==> src/rtl/i2c_init_seq_if.sv <==
// Write handshake between the power-up init sequencer (master) and the I2C write engine (slave).
// Byte fields are held by the master from the write pulse until the engine reports completion.
interface i2c_init_seq_if;
  logic       write;
  logic [7:0] Addr;
  logic [7:0] SubAddrH;
  logic [7:0] SubAddrL;
  logic [7:0] Data;
  logic       ready;
  logic       errory;

  modport master (
    output write, Addr, SubAddrH, SubAddrL, Data,
    input  ready, errory
  );

  modport slave (
    input  write, Addr, SubAddrH, SubAddrL, Data,
    output ready, errory
  );
endinterface

==> src/rtl/i2c_init_seq.sv <==
// Power-up configuration sequencer: walks a ROM table of {Addr, SubAddrH, SubAddrL, Data}
// entries, issues one I2C write per entry, retries NACKed/timed-out writes, reports done/fail.
module i2c_init_seq #(
  parameter int NUM_REGS   = 16,
  parameter int AW         = 4,
  parameter int BOOT_DELAY = 1000,
  parameter int GAP_CYCLES = 8,
  parameter int MAX_RETRY  = 3,
  parameter int TIMEOUT    = 4096
) (
  input  logic                 I2C_clk,
  input  logic                 reset,
  input  logic                 start,
  output logic [AW-1:0]        rom_addr,
  input  logic [31:0]          rom_data,
  i2c_init_seq_if.master       eng,
  output logic                 busy,
  output logic                 done,
  output logic                 fail,
  output logic [AW-1:0]        fail_index
);

  localparam int CMAX_A = (BOOT_DELAY > GAP_CYCLES) ? BOOT_DELAY : GAP_CYCLES;
  localparam int CMAX   = (CMAX_A > TIMEOUT) ? CMAX_A : TIMEOUT;
  localparam int CW     = $clog2(CMAX + 1);
  localparam int RW     = (MAX_RETRY > 0) ? $clog2(MAX_RETRY + 1) : 1;

  localparam logic [CW-1:0] BOOT_LAST = CW'(BOOT_DELAY - 1);
  localparam logic [CW-1:0] GAP_LAST  = CW'(GAP_CYCLES - 1);
  localparam logic [CW-1:0] TO_LAST   = CW'(TIMEOUT - 1);
  localparam logic [RW-1:0] RETRY_MAX = RW'(MAX_RETRY);
  localparam logic [AW-1:0] LAST_IDX  = AW'(NUM_REGS - 1);

  typedef enum logic [3:0] {
    S_BOOT      = 4'd0,
    S_FETCH     = 4'd1,
    S_LOAD      = 4'd2,
    S_ISSUE     = 4'd3,
    S_WAIT_BUSY = 4'd4,
    S_WAIT_DONE = 4'd5,
    S_GAP       = 4'd6,
    S_DONE      = 4'd7,
    S_FAIL      = 4'd8
  } state_e;

  state_e        state_q, state_d;
  logic [CW-1:0] cnt_q, cnt_d;
  logic [AW-1:0] idx_q, idx_d;
  logic [RW-1:0] retry_q, retry_d;
  logic          pend_q, pend_d;
  logic          write_q, write_d;
  logic [31:0]   bytes_q, bytes_d;
  logic [AW-1:0] rom_addr_q, rom_addr_d;
  logic          busy_q, busy_d;
  logic          done_q, done_d;
  logic          fail_q, fail_d;
  logic [AW-1:0] fail_index_q, fail_index_d;

  logic          att_end_s;
  logic          att_err_s;
  logic          retry_ok_s;

  // An attempt ends when the engine completes, or when the wait in either wait state expires.
  assign att_end_s  = ((state_q == S_WAIT_BUSY) && eng.ready && (cnt_q == TO_LAST)) ||
                      ((state_q == S_WAIT_DONE) && (eng.ready || (cnt_q == TO_LAST)));
  assign att_err_s  = ((state_q == S_WAIT_DONE) && eng.ready) ? eng.errory : 1'b1;
  assign retry_ok_s = (retry_q < RETRY_MAX);

  // Next-state and next-output computation for the sequencer.
  always_comb begin
    state_d  = state_q;
    cnt_d    = cnt_q;
    idx_d    = idx_q;
    retry_d  = retry_q;
    pend_d   = pend_q;
    write_d  = 1'b0;
    bytes_d  = bytes_q;

    case (state_q)
      S_BOOT: begin
        if (cnt_q == BOOT_LAST) begin
          cnt_d   = {CW{1'b0}};
          idx_d   = {AW{1'b0}};
          state_d = S_FETCH;
        end else begin
          cnt_d = cnt_q + 1'b1;
        end
      end
      S_FETCH: begin
        state_d = S_LOAD;
      end
      S_LOAD: begin
        bytes_d = rom_data;
        if (rom_data[31:24] == 8'hFF) begin
          state_d = S_DONE;
        end else begin
          state_d = S_ISSUE;
        end
      end
      S_ISSUE: begin
        cnt_d = {CW{1'b0}};
        if (eng.ready) begin
          write_d = 1'b1;
          state_d = S_WAIT_BUSY;
        end else begin
          state_d = S_ISSUE;
        end
      end
      S_WAIT_BUSY, S_WAIT_DONE: begin
        if (att_end_s) begin
          cnt_d = {CW{1'b0}};
          if (!att_err_s) begin
            retry_d = {RW{1'b0}};
            pend_d  = 1'b0;
            state_d = S_GAP;
          end else if (retry_ok_s) begin
            retry_d = retry_q + 1'b1;
            pend_d  = 1'b1;
            state_d = S_GAP;
          end else begin
            state_d = S_FAIL;
          end
        end else if ((state_q == S_WAIT_BUSY) && !eng.ready) begin
          cnt_d   = {CW{1'b0}};
          state_d = S_WAIT_DONE;
        end else begin
          cnt_d = cnt_q + 1'b1;
        end
      end
      S_GAP: begin
        if (cnt_q == GAP_LAST) begin
          cnt_d = {CW{1'b0}};
          if (pend_q) begin
            pend_d  = 1'b0;
            state_d = S_ISSUE;
          end else if (idx_q == LAST_IDX) begin
            state_d = S_DONE;
          end else begin
            idx_d   = idx_q + 1'b1;
            state_d = S_FETCH;
          end
        end else begin
          cnt_d = cnt_q + 1'b1;
        end
      end
      S_DONE: begin
        if (start) begin
          idx_d   = {AW{1'b0}};
          state_d = S_FETCH;
        end else begin
          state_d = S_DONE;
        end
      end
      S_FAIL: begin
        if (start) begin
          idx_d   = {AW{1'b0}};
          retry_d = {RW{1'b0}};
          pend_d  = 1'b0;
          state_d = S_FETCH;
        end else begin
          state_d = S_FAIL;
        end
      end
      default: begin
        cnt_d   = {CW{1'b0}};
        state_d = S_BOOT;
      end
    endcase

    rom_addr_d   = idx_d;
    busy_d       = (state_d != S_DONE) && (state_d != S_FAIL);
    done_d       = (state_d == S_DONE);
    fail_d       = (state_d == S_FAIL);
    fail_index_d = (state_d == S_FAIL) ? idx_q : {AW{1'b0}};
  end

  // Sequencer state and registered outputs; reset restarts from BOOT.
  always_ff @(posedge I2C_clk) begin
    if (reset) begin
      state_q      <= S_BOOT;
      cnt_q        <= {CW{1'b0}};
      idx_q        <= {AW{1'b0}};
      retry_q      <= {RW{1'b0}};
      pend_q       <= 1'b0;
      write_q      <= 1'b0;
      bytes_q      <= 32'h0000_0000;
      rom_addr_q   <= {AW{1'b0}};
      busy_q       <= 1'b1;
      done_q       <= 1'b0;
      fail_q       <= 1'b0;
      fail_index_q <= {AW{1'b0}};
    end else begin
      state_q      <= state_d;
      cnt_q        <= cnt_d;
      idx_q        <= idx_d;
      retry_q      <= retry_d;
      pend_q       <= pend_d;
      write_q      <= write_d;
      bytes_q      <= bytes_d;
      rom_addr_q   <= rom_addr_d;
      busy_q       <= busy_d;
      done_q       <= done_d;
      fail_q       <= fail_d;
      fail_index_q <= fail_index_d;
    end
  end

  assign eng.write    = write_q;
  assign eng.Addr     = bytes_q[31:24];
  assign eng.SubAddrH = bytes_q[23:16];
  assign eng.SubAddrL = bytes_q[15:8];
  assign eng.Data     = bytes_q[7:0];
  assign rom_addr     = rom_addr_q;
  assign busy         = busy_q;
  assign done         = done_q;
  assign fail         = fail_q;
  assign fail_index   = fail_index_q;

endmodule
==> src/flat_wrapper.sv <==
// flat-port wrapper written by rule: the top's interface ports become plain ports
module i2c_init_seq_flat 
#(
  parameter int NUM_REGS   = 16,
  parameter int AW         = 4,
  parameter int BOOT_DELAY = 1000,
  parameter int GAP_CYCLES = 8,
  parameter int MAX_RETRY  = 3,
  parameter int TIMEOUT    = 4096
)
  (I2C_clk, reset, start, rom_addr, rom_data, busy, done, fail, fail_index, eng_write, eng_Addr, eng_SubAddrH, eng_SubAddrL, eng_Data, eng_ready, eng_errory);
  i2c_init_seq_if eng_i ();
  input  logic I2C_clk;
  input  logic reset;
  input  logic start;
  output logic [AW-1:0] rom_addr;
  input  logic [31:0] rom_data;
  output logic busy;
  output logic done;
  output logic fail;
  output logic [AW-1:0] fail_index;
  output wire logic [$bits(eng_i.write)-1:0] eng_write;
  output wire logic [$bits(eng_i.Addr)-1:0] eng_Addr;
  output wire logic [$bits(eng_i.SubAddrH)-1:0] eng_SubAddrH;
  output wire logic [$bits(eng_i.SubAddrL)-1:0] eng_SubAddrL;
  output wire logic [$bits(eng_i.Data)-1:0] eng_Data;
  input wire logic [$bits(eng_i.ready)-1:0] eng_ready;
  input wire logic [$bits(eng_i.errory)-1:0] eng_errory;
  assign eng_write = eng_i.write;
  assign eng_Addr = eng_i.Addr;
  assign eng_SubAddrH = eng_i.SubAddrH;
  assign eng_SubAddrL = eng_i.SubAddrL;
  assign eng_Data = eng_i.Data;
  assign eng_i.ready = eng_ready;
  assign eng_i.errory = eng_errory;
  i2c_init_seq #(.NUM_REGS(NUM_REGS), .AW(AW), .BOOT_DELAY(BOOT_DELAY), .GAP_CYCLES(GAP_CYCLES), .MAX_RETRY(MAX_RETRY), .TIMEOUT(TIMEOUT)) u_core (.I2C_clk(I2C_clk), .reset(reset), .start(start), .rom_addr(rom_addr), .rom_data(rom_data), .eng(eng_i), .busy(busy), .done(done), .fail(fail), .fail_index(fail_index));
endmodule
==> config.mk <==
export PLATFORM = ihp-sg13g2
export DESIGN_NAME = i2c_init_seq_flat
export DESIGN_NICKNAME = d
export VERILOG_FILES = /design/src/rtl/i2c_init_seq_if.sv /design/src/rtl/i2c_init_seq.sv /design/src/flat_wrapper.sv
export SDC_FILE = /design/constraint.sdc
export NUM_CORES = 1
export LEC_CHECK = 0
export BUFFER_PORTS_ARGS = -buffer_cell sg13g2_buf_4
export CORE_MARGIN = 25
export CORE_UTILIZATION = 30
export CTS_CLUSTER_DIAMETER = 120
export DETAILED_ROUTE_END_ITERATION = 7
export SETUP_SLACK_MARGIN = 0.15
export SLEW_MARGIN = 0
export SYNTH_ARGS = -nofsm -noshare
export SYNTH_HDL_FRONTEND = slang
export SYNTH_SLANG_ARGS = --single-unit
==> constraint.sdc <==
create_clock -name I2C_clk -period 1.5 [get_ports I2C_clk]
set_input_delay 0 -clock I2C_clk [delete_from_list [all_inputs] [get_ports I2C_clk]]
set_output_delay 0 -clock I2C_clk [all_outputs]
set_load 0.05 [all_outputs]
==> ihp-sg13g2_excerpts/config.mk <==
# Some lines of ihp-sg13g2/config.mk
# A value set with ?= is a default, which the design's own settings replace.
export DONT_USE_CELLS += \
sg13g2_lgcp_1 \
sg13g2_sighold \
sg13g2_slgcp_1 \
sg13g2_dfrbp_2
export IO_PLACER_V ?= Metal2
export IO_PLACER_H ?= Metal3
export CORE_MARGIN ?= 17.5
export PLACE_DENSITY ?= 0.65
export MIN_ROUTING_LAYER    ?= Metal2
export MAX_ROUTING_LAYER    ?= Metal5
==> ihp-sg13g2_excerpts/tech.lef <==
# Some lines of ihp-sg13g2/lef/sg13g2_tech.lef
LAYER Metal2
  TYPE ROUTING ;
  DIRECTION VERTICAL ;
  PITCH 0.48 ;
  WIDTH 0.20 ;
END Metal2
LAYER Metal3
  TYPE ROUTING ;
  DIRECTION HORIZONTAL ;
  PITCH 0.42 ;
  WIDTH 0.20 ;
END Metal3
LAYER Metal4
  TYPE ROUTING ;
  DIRECTION VERTICAL ;
  PITCH 0.48 ;
  WIDTH 0.20 ;
END Metal4
LAYER Metal5
  TYPE ROUTING ;
  DIRECTION HORIZONTAL ;
  PITCH 0.42 ;
  WIDTH 0.20 ;
END Metal5
# Some lines of ihp-sg13g2/lef/sg13g2_stdcell.lef
SITE CoreSite
  CLASS CORE ;
  SIZE 0.48 BY 3.78 ;
END CoreSite
==> ihp-sg13g2_excerpts/setRC.tcl <==
# Some lines of ihp-sg13g2/setRC.tcl
# kohm/um and pF/um, for estimates until the routed wires are extracted.
set_layer_rc -layer Metal2 -resistance 2.53519E-03 -capacitance 1.69121E-04
set_layer_rc -layer Metal3 -resistance 1.54329E-03 -capacitance 1.82832E-04
set_layer_rc -layer Metal4 -resistance 6.31424E-04 -capacitance 1.66454E-04
set_layer_rc -layer Metal5 -resistance 6.84051E-04 -capacitance 8.57431E-05
set_wire_rc -signal -resistance 2.07259E-03 -capacitance 1.73072E-04
set_wire_rc -clock -resistance 2.48603E-03 -capacitance 1.44812E-04
==> ihp-sg13g2_excerpts/cells.lib <==
/* An excerpt, not the whole library; the values are those that the flow read. Cells: for some kinds
   of gate, the type with the most total area after synthesis (run 1). It also covers part of the
   worst setup path after layout (run 1). Some of that path's arcs have their delay table, in full.
   Other cells, attributes and tables are omitted. */
/* ihp-sg13g2/lib/sg13g2_stdcell_typ_1p20V_25C.lib */
library (sg13g2_stdcell_typ_1p20V_25C) {
  delay_model : table_lookup;
  capacitive_load_unit (1,pf);
  leakage_power_unit : "1pW";
  time_unit : "1ns";
  voltage_unit : "1V";
  nom_temperature : 25;
  nom_voltage : 1.2;
  operating_conditions (sg13g2_stdcell_typ_1p20V_25C) {
    process : 1;
    temperature : 25;
    voltage : 1.2;
  }
  lu_table_template (TIMING_DELAY_7x7ds1) {
    variable_1 : input_net_transition;
    variable_2 : total_output_net_capacitance;
  }
  cell (sg13g2_a21oi_1) {
    area : 9.072;
    cell_leakage_power : 114.477;
    pin (Y) {
      direction : "output";
      function : "!((A1*A2)+B1)";
    }
    pin (A1) {
      direction : "input";
      capacitance : 0.00301392;
    }
    pin (A2) {
      direction : "input";
      capacitance : 0.00304949;
    }
    pin (B1) {
      direction : "input";
      capacitance : 0.00287829;
    }
  }
  cell (sg13g2_a21oi_2) {
    area : 14.5152;
    pin (Y) {
      direction : "output";
      function : "!((A1*A2)+B1)";
      timing () {
        related_pin : "A1";
        timing_sense : negative_unate;
        timing_type : combinational;
        cell_fall (TIMING_DELAY_7x7ds1) {
          index_1 ("0.0186, 0.0966, 0.174, 0.3294, 0.6408, 1.263, 2.5074");
          index_2 ("0.001, 0.0468, 0.078, 0.1296, 0.216, 0.36, 0.6");
          values ( \
            "0.0360945, 0.133629, 0.197825, 0.303535, 0.480483, 0.774502, 1.26474", \
            "0.0637239, 0.17566, 0.240317, 0.346135, 0.522742, 0.817585, 1.30751", \
            "0.0806653, 0.212489, 0.280869, 0.38807, 0.564745, 0.85905, 1.34941", \
            "0.103948, 0.270867, 0.350547, 0.467041, 0.647822, 0.942339, 1.43191", \
            "0.136403, 0.357858, 0.45845, 0.598073, 0.801582, 1.10925, 1.60085", \
            "0.179835, 0.48178, 0.614215, 0.795996, 1.04603, 1.40259, 1.93011", \
            "0.237309, 0.647697, 0.831107, 1.07427, 1.40553, 1.85557, 2.48591" \
          );
        }
      }
    }
    pin (A1) {
      direction : "input";
      capacitance : 0.00581304;
    }
    pin (A2) {
      direction : "input";
      capacitance : 0.00608028;
    }
    pin (B1) {
      direction : "input";
      capacitance : 0.00564011;
    }
  }
  cell (sg13g2_buf_1) {
    area : 7.2576;
    pin (X) {
      direction : "output";
      function : "A";
      timing () {
        related_pin : "A";
        timing_sense : positive_unate;
        timing_type : combinational;
        cell_fall (TIMING_DELAY_7x7ds1) {
          index_1 ("0.0186, 0.0966, 0.174, 0.3294, 0.6408, 1.263, 2.5074");
          index_2 ("0.001, 0.0234, 0.039, 0.0648, 0.108, 0.18, 0.3");
          values ( \
            "0.0526983, 0.107891, 0.142774, 0.200168, 0.296146, 0.455843, 0.722237", \
            "0.0854813, 0.142136, 0.177085, 0.234525, 0.330515, 0.491617, 0.756459", \
            "0.105421, 0.163464, 0.198522, 0.256115, 0.352066, 0.511884, 0.778005", \
            "0.132725, 0.194589, 0.229552, 0.287209, 0.383192, 0.54323, 0.809102", \
            "0.16867, 0.237272, 0.27227, 0.32979, 0.425438, 0.585066, 0.851331", \
            "0.212305, 0.292907, 0.329177, 0.387075, 0.482603, 0.641712, 0.908017", \
            "0.262584, 0.362418, 0.402889, 0.463657, 0.559591, 0.719389, 0.985341" \
          );
        }
      }
    }
    pin (A) {
      direction : "input";
      capacitance : 0.00226339;
    }
  }
  cell (sg13g2_dfrbpq_1) {
    area : 48.9888;
    cell_leakage_power : 510.516;
    pin (Q) {
      direction : "output";
      function : "IQ";
    }
    pin (CLK) {
      direction : "input";
      capacitance : 0.00276968;
    }
    pin (D) {
      direction : "input";
      capacitance : 0.00141962;
    }
    pin (RESET_B) {
      direction : "input";
      capacitance : 0.00508666;
    }
    ff (IQ,IQN) {
      clear : "RESET_B'";
      clocked_on : "CLK";
      next_state : "D";
    }
  }
  cell (sg13g2_nand2_1) {
    area : 7.2576;
    cell_leakage_power : 81.2456;
    pin (Y) {
      direction : "output";
      function : "!(A*B)";
    }
    pin (A) {
      direction : "input";
      capacitance : 0.00288593;
    }
    pin (B) {
      direction : "input";
      capacitance : 0.00297812;
    }
  }
  cell (sg13g2_nor3_2) {
    area : 16.3296;
    pin (Y) {
      direction : "output";
      function : "!(A+B+C)";
      timing () {
        related_pin : "B";
        timing_sense : negative_unate;
        timing_type : combinational;
        cell_rise (TIMING_DELAY_7x7ds1) {
          index_1 ("0.0186, 0.0966, 0.174, 0.3294, 0.6408, 1.263, 2.5074");
          index_2 ("0.001, 0.0468, 0.078, 0.1296, 0.216, 0.36, 0.6");
          values ( \
            "0.0646975, 0.269395, 0.406645, 0.633352, 1.01275, 1.64505, 2.69874", \
            "0.0892436, 0.298488, 0.43628, 0.663492, 1.04352, 1.67575, 2.72967", \
            "0.103805, 0.324675, 0.46273, 0.689967, 1.07028, 1.70316, 2.75697", \
            "0.121817, 0.374676, 0.516109, 0.744561, 1.12484, 1.75806, 2.81241", \
            "0.144463, 0.459076, 0.61494, 0.853322, 1.23753, 1.87139, 2.92623", \
            "0.178861, 0.584793, 0.771326, 1.04058, 1.44919, 2.09473, 3.1501", \
            "0.233236, 0.762208, 1.00207, 1.33103, 1.8054, 2.50736, 3.5984" \
          );
        }
      }
    }
    pin (A) {
      direction : "input";
      capacitance : 0.00575969;
    }
    pin (B) {
      direction : "input";
      capacitance : 0.0057518;
    }
    pin (C) {
      direction : "input";
      capacitance : 0.00557185;
    }
  }
}
# Cells and area after synthesis (run 1), for the excerpt's cell types
[synth_cells_by_type]
columns = ["cell", "count", "area_um2"]
rows = [
  ["dfrbpq_1", 63, 3086.3],
  ["nand2_1", 81, 587.9],
  ["a21oi_1", 51, 462.7],
  ["buf_1", 17, 123.4],
  ["nor3_2", 2, 32.7],
  ["a21oi_2", 1, 14.5],
  ["other types (30)", 165, 1656.5],
  ["all cells", 380, 5963.9],
]

# Slew, load and delay along the final worst setup path (run 1)
# Extracted parasitics: loads include the wires, and delays are computed at the effective capacitance, not at the whole load.
[layout_path_start]
kind = "reg-to-reg"
launch_clock_arrival_ns = 0.2885
[layout_arcs]
columns = ["cell", "arc", "edges", "wire_delay_in_ns", "input_transition_ns", "load_pF", "cell_delay_ns", "out_arrival_ns"]
rows = [
  ["dfrbpq_2", "CLK to Q", "rise to rise", 0.0000, 0.0279, 0.0232, 0.2066, 0.4951],
  ["nand4_1", "C to Y", "rise to fall", 0.0002, 0.0588, 0.0087, 0.1542, 0.6495],
  ["buf_1", "A to X", "fall to fall", 0.0001, 0.1307, 0.0162, 0.1329, 0.7825],
  ["nor4_2", "C to Y", "fall to rise", 0.0003, 0.0604, 0.0156, 0.1925, 0.9752],
  ["a21o_1", "A1 to X", "rise to rise", 0.0003, 0.1914, 0.0067, 0.1646, 1.1401],
  ["a21oi_2", "A1 to Y", "rise to fall", 0.0001, 0.0450, 0.0081, 0.0612, 1.2014],
  ["nor3_2", "B to Y", "fall to rise", 0.0001, 0.0799, 0.0265, 0.1997, 1.4012],
  ["and2_1", "B to X", "rise to rise", 0.0005, 0.1993, 0.0020, 0.1310, 1.5326],
]
[layout_capture]
arrival_time_ns = 1.5326
required_time_ns = 1.6767
path_slack_ns = 0.1440

==> flow_summary.yaml, run 1 <==
final_layout:
  diodes: 0
  stdcell_area_um2: 9430
  layout-drive-gt1-share: 0.243
  syn_to_final_growth_pct: 58.1
  fin_nets: 663
cts:
  htree_num_levels: 4
  clk_path_buf_depth: 2
  cts_inserted_buffers: 17
  clock_latency_ns: 0.29
  cts_root_buf: "buf_8"
  cts.sinks: 63
  path_clk_slew_ns: 0.03
  cts_tree: "built"
floorplan:
  die_area_um2: 36500
  io_pins: 81
  tap_cells: 0
  die_w_um: 191
  initial_core_util: 0.313
  rows: 36
  fp.dieH_um: 191
  core_area_um2: 19100
place:
  hpwlAfterDp_mm: 10.8
  gp_congestion: 0.536
  post_dp_cell_area_um2: 7680
  port_buffers: 80
sta:
  relSlewSlack: 0.880
  rsz0062_at_grt: "true"
  setup_violations: 0
  layout_min_cycle_time_ns: 1.36
  slew_viol_final: 0
  timing.final.hold_violations: 0
  fin_skew_ns: 0.00290
  final.setup.tns_ns: 0
  fanout_violations: 1
  worst_pin_slew_ns: 0.301
  fin_crit_sh: 0.904
  max_freq_mhz: 737
drt:
  post-route-drc-count: 0
  drt_pass1_iterations: 4
  wire_per_inst_um: 23.4
  first_iter_violations: 170
  detail-route-antenna-nets: 0
  dr_total_vias: 3346
  vias_per_cell: 5.35
  routed_wl_mm: 14.6
synthesis:
  netlist_instances: 380
  netlist_area_um2: 5960
  yosysUniqueCellTypes: 36
  yosysWarnings: 1
  synth_seq_cells: 63
  ys.flop_type: "dfrbpq_1"
  yosysSeqAreaShare: 0.517
  syn_avg_cell_area_um2: 15.7
global_route:
  grt_usage: 0.0535
  grt_max_degree: 17
  grt_pass1_vias: 3385
  grt-ovfl-total: 0
  grt_pass1_wl_mm: 22.2
  antenna_found_initial: 0
run_status:
  violations: "max-fanout violations"
  status: "finished with violations"
critical_path:
  path_class: "reg -> reg"
  critPathBufInv: 1
  crit_chain: "nand4_1, buf_1, nor4_2, a21o_1, a21oi_2, nor3_2, and2_1"
  slowest_delay_ns: 0.21
  cp_max_fo: 6
  critPathCaptureType: "flip-flop"
  critPathSlowestCell: "dfrbpq_2"
  required_ns: 1.68
  arrival_ns: 1.53
  critPathTopFamily: "simple AND/OR/NAND/NOR gates"
  cp-start-kind: "flip-flop"
worst_hold_path:
  min_path_type: "in -> reg"
power_and_ir_drop:
  p_leak_uw: 0.675
  ir_worst_vdd_uv: 24700
  cellPowerDensity_nw_per_um2: 495
flow_run:
  cap_violations: 0
[final timing paths]
check / from / end / slack (ns) / cells after the start
max reg2reg: u_core.cnt_q[8]$_SDFFE_PP0N_ / u_core.fail_index[1]$_SDFF_PP0_ / 0.14 / 7
max: u_core.cnt_q[8]$_SDFFE_PP0N_ / u_core.fail_index[1]$_SDFF_PP0_ / 0.14 / 7
min: start / u_core.fail$_SDFF_PP0_ / 0.05 / 4
min reg2reg: u_core.bytes_q[29]$_SDFFE_PP0P_ / u_core.bytes_q[29]$_SDFFE_PP0P_ / 0.30 / 2
[through the flow]
step | utilization | instances | total power [µW] | setup slack [ns] | hold WS (ns)
4_1_cts | 0.479 | 602 | 4700 | 0.140 | 0.0548
2_1_floorplan | - | 442 | 2350 | 0.161 | 0.106
5_1_grt | 0.494 | 625 | 4790 | 0.0804 | 0.0514
3_5_place_dp | 0.403 | 538 | 2410 | 0.0462 | 0.174
3_3_place_gp | 0.403 | 538 | 2410 | 0.0802 | 0.171
6_report | 0.494 | 625 | 4660 | 0.144 | 0.0539
[cell usage in the layout, fill, tap and decap left out, types with 4 or more instances in the layout]
cell,instances
buf_1,52
buf_2,15
nand2_1,80
dfrbpq_1,52
buf_4,82
nor2b_1,6
dfrbpq_2,11
buf_8,4
tiehi,63
nor4_2,4
a221oi_1,5
nand2b_1,9
nand3_1,16
o21ai_1,11
dlygate4sd3_1,33
nand4_1,14
a21oi_1,48
and2_1,11
nor2_1,17
inv_1,14
nor3_2,4
nor2_2,7
xor2_1,11
a21oi_2,4
nor3_1,9
a21o_1,8
buf_16,16
[cell type report]
cell class	count	area, µm²
clock buffers	17	749
clock inverters	1	5.44
fillers	1107	9640
inverters	13	70.8
multi-input cells	283	2730
flip-flops and latches	63	3110
tie cells	63	457
repair buffers	185	2310
[routing by layer]
metal   wire [µm]  part of all wire  global-route usage
Metal5          0                 0                   0
Metal4        297             0.020                   0
Metal3       6020              0.41              0.0795
Metal2       8320              0.57               0.142
[flip-flops by register name, indices dropped and copies added, names as in the netlist]
| register | count |
|---|---|
| u_core.pend_q | 1 |
| u_core.bytes_q | 32 |
| u_core.state_q | 3 |
| u_core.fail | 1 |
| u_core.cnt_q | 13 |
| u_core.done | 1 |
| u_core.fail_index | 4 |
| u_core.busy | 1 |
| u_core.eng.write | 1 |
| u_core.idx_q | 4 |
| u_core.retry_q | 2 |
[cells in the mapped netlist, types with 2 or more instances]
cell type,number,area [µm²]
nand2_1,81,588
dfrbpq_1,63,3090
a21oi_1,51,463
nor2_1,23,167
buf_1,17,123
nand3_1,16,145
nand4_1,14,152
inv_1,13,70.8
and2_1,11,99.8
nor3_1,11,99.8
o21ai_1,11,99.8
xor2_1,11,160
nand2b_1,9,81.6
a21o_1,8,102
nor2b_1,6,54.4
a221oi_1,5,72.6
nor4_1,4,43.5
and4_1,2,29.0
mux2_1,2,36.3
nand3b_1,2,25.4
nor3_2,2,32.7
or2_1,2,18.1
or2_2,2,21.8
xnor2_1,2,29.0
[worst min-delay path, cell delays in order]
cell and delay, ns:
buf_4 0.08, nor3_1 0.09, a21oi_2 0.06, nor3_2 0.07
[cell families after synthesis]
logic type | count (synthesis) | share of synthesized area
simple gates | 190 | 0.272
other cells | 1 | 0.00122
xor+xnor | 13 | 0.0316
compound gates | 77 | 0.128
mux | 3 | 0.00943
flops | 63 | 0.517
buf+inv | 33 | 0.0405
[report_power, final]
group          switching (µW)  internal (µW)
logic                    67.0            104
clock network             610           1590
registers                4.47           2280
[timing repair]
action	in CTS	in global routing
endpoints found under the hold margin	43	0
hold buffers	33	0
resized for setup	15	26
pin swaps	9	20
endpoints found under the setup margin	42	50
setup buffers	13	23
Note: power is estimated with default switching activity, not from simulation.
==> inputs of run 2 (changes only) <==
--- a/config.mk
+++ b/config.mk
@@ -5,8 +5,8 @@
 export SDC_FILE = /design/constraint.sdc
 export NUM_CORES = 1
 export LEC_CHECK = 0
+export ABC_AREA = 1
 export BUFFER_PORTS_ARGS = -buffer_cell sg13g2_buf_4
-export CORE_MARGIN = 25
 export CORE_UTILIZATION = 30
 export CTS_CLUSTER_DIAMETER = 120
 export DETAILED_ROUTE_END_ITERATION = 7
==> run 2 against run 1 <==
The flow still finishes with violations (max-fanout violations). Fmax increased by 5.0%. Worst setup slack improved by 0.065 ns. Worst hold slack improved by 0.034 ns. Area after synthesis fell by 3.8%. Synthesized cell count is 2.1% higher. First-iteration DRC count shrank 2.9%. Die area fell by 18%. Non-clock buffer count down 30. Via count down 5.6%. Largest cell class unchanged. Sequential share of layout area grew 3.2 points. Total power shrank 20%.
==> flow_summary.yaml, run 2 <==
synthesis:
  synth_xor_area_frac: 0.0177
  yosysSeqAreaShare: 0.538
  synth_seq_cells: 63
  netlist_instances: 388
  ys.flop_type: "dfrbpq_1"
  synthMuxAreaShare: 0
  netlist_area_um2: 5740
  synth_compound_area_frac: 0.138
  yosys-top-cells-area: "dfrbpq_1, a21oi_1, o21ai_1"
  yosysUniqueCellTypes: 24
  syn_avg_cell_area_um2: 14.8
  synthMostInstantiatedCell: "dfrbpq_1"
  yosys.area_share.simple: 0.222
  synth_top_area_share: 0.538
  yosys-top-cells-count: "dfrbpq_1, inv_1, a21oi_1, nand2_1, o21ai_1"
  yosysWarnings: 1
  yosysTopAreaCell: "dfrbpq_1"
  synth_comb_area_leader: "simple AND/OR/NAND/NOR gates"
cts:
  cts_tree: "built"
  cts_inserted_buffers: 17
  htree_num_levels: 4
  cts_root_buf: "buf_4"
  clock_latency_ns: 0.34
  clk_path_buf_depth: 2
  cts.sinks: 63
  path_clk_slew_ns: 0.03
place:
  dp_cells: 539
  post-place-ws_ns: 0.166
  gp_congestion: 0.537
  port_buffers: 80
  hpwlAfterDp_mm: 9.41
worst_hold_path:
  min_path_type: "in -> reg"
drt:
  first_iter_violations: 165
  vias_per_cell: 5.18
  detail-route-antenna-nets: 0
  post-route-drc-count: 0
  wire_per_inst_um: 21.0
  dr_total_vias: 3158
  routed_wl_mm: 12.8
  drt_pass1_iterations: 4
floorplan:
  io_pins: 81
  die_area_um2: 30000
  initial_core_util: 0.306
  core_area_um2: 18700
  fp.dieH_um: 173
  tap_cells: 0
  die_w_um: 173
  rows: 36
critical_path:
  cp-start-kind: "flip-flop"
  critPathCaptureType: "flip-flop"
  arrival_ns: 1.51
  required_ns: 1.71
  path_class: "reg -> reg"
  cp_max_fo: 7
sta:
  worst_pin_slew_ns: 0.193
  final.setup.tns_ns: 0
  fin_ws_ns: 0.209
  layout_min_cycle_time_ns: 1.29
  max_freq_mhz: 775
  fin_skew_ns: 0.00824
  fanout_violations: 1
  rsz0062_at_grt: "true"
  relSlewSlack: 0.923
  setup_violations: 0
  timing.final.hold_violations: 0
  fin_crit_sh: 0.861
  slew_viol_final: 0
final_layout:
  top_regs: "u_core.bytes_q (32), u_core.cnt_q (13)"
  fin_nets: 648
  syn_to_final_growth_pct: 49.3
  diodes: 0
  largest_reg_flops: 32
  fin_util: 0.457
  nFillCells: 1148
  fin_cells: 610
  multi_input_area_um2: 2220
  final_common_cell: "buf_4"
  max_flop_register: "u_core.bytes_q"
  layout_common_cells: "buf_4, tiehi, inv_1, dfrbpq_1, a21oi_1"
  layout-drive-gt1-share: 0.225
  seqCellArea_um2: 3090
global_route:
  grt_pass1_vias: 3193
  grt_usage: 0.0582
  grt-ovfl-total: 0
  grt_pass1_wl_mm: 19.9
  grt_max_degree: 17
  antenna_found_initial: 0
power_and_ir_drop:
  ir_worst_vdd_uv: 4960
  cellPowerDensity_nw_per_um2: 436
  p_leak_uw: 0.691
run_status:
  status: "finished with violations"
  violations: "max-fanout violations"
flow_run:
  cap_violations: 0
-- run 2: cell type report --
| cell class | instances | share of cell area |
|---|---|---|
| tie | 63 | 0.0534 |
| inverter | 65 | 0.0430 |
| clock buffer | 17 | 0.0458 |
| timing repair buffer | 155 | 0.237 |
| sequential | 63 | 0.361 |
| clock inverter | 1 | 0.000636 |
| multi-input combinational | 246 | 0.259 |
-- run 2: critical path, cell delays in order (launching register included) --
cell,delay (ns)
dfrbpq_2,0.20
inv_4,0.03
nand2_2,0.08
nor2_2,0.15
buf_1,0.12
buf_1,0.07
nand3_1,0.11
nand2_2,0.08
nand3_1,0.14
buf_2,0.13
nor2_1,0.05
-- run 2: stage by stage --
stage	hold slack [ns]	area [µm²]	total power, µW
6_report	0.0878	8560	3730
5_1_grt	0.0671	8560	3860
4_1_cts	0.0512	8380	3760
3_5_place_dp	0.167	7400	2420
3_3_place_gp	0.164	7400	2410
2_1_floorplan	0.0587	6190	2350
-- run 2: what timing repair did --
item / in CTS / in global routing
pin swaps: 1 / 8
setup buffers: 2 / 17
gates cloned: 0 / 0
hold buffers: 34 / 0
endpoints found under the hold margin: 40 / 0
gates resized for setup: 2 / 18
endpoints found under the setup margin: 1 / 29
-- run 2: metal layers --
layer   vias up  GRT usage  wire (µm)
Metal1     1672          -          -
Metal2     1368      0.144       6510
Metal3      113     0.0918       5530
Metal4        5    0.00345        721
Metal5        -          0         20
-- run 2: worst paths after layout --
kind | cells after the start | slack, ns | start | to
min reg2reg | 1 | 0.31 | u_core.idx_q[1]$_SDFFE_PP0P_ | u_core.fail_index[1]$_SDFF_PP0_
min | 6 | 0.09 | start | u_core.fail$_SDFF_PP0_
max reg2reg | 10 | 0.21 | u_core.fail$_SDFF_PP0_ | u_core.fail_index[0]$_SDFF_PP0_
max | 10 | 0.21 | u_core.fail$_SDFF_PP0_ | u_core.fail_index[0]$_SDFF_PP0_
-- run 2: power breakdown --
part	internal, µW	switching [µW]	total (µW)
registers	2280	3.40	2280
clock network	804	472	1280
logic	104	69.0	173
-- run 2: cell families after synthesis --
| kind of cell | after synthesis |
|---|---|
| xor+xnor | 7 |
| simple gates | 152 |
| flops | 63 |
| compound gates | 87 |
| buf+inv | 78 |
| other cells | 1 |
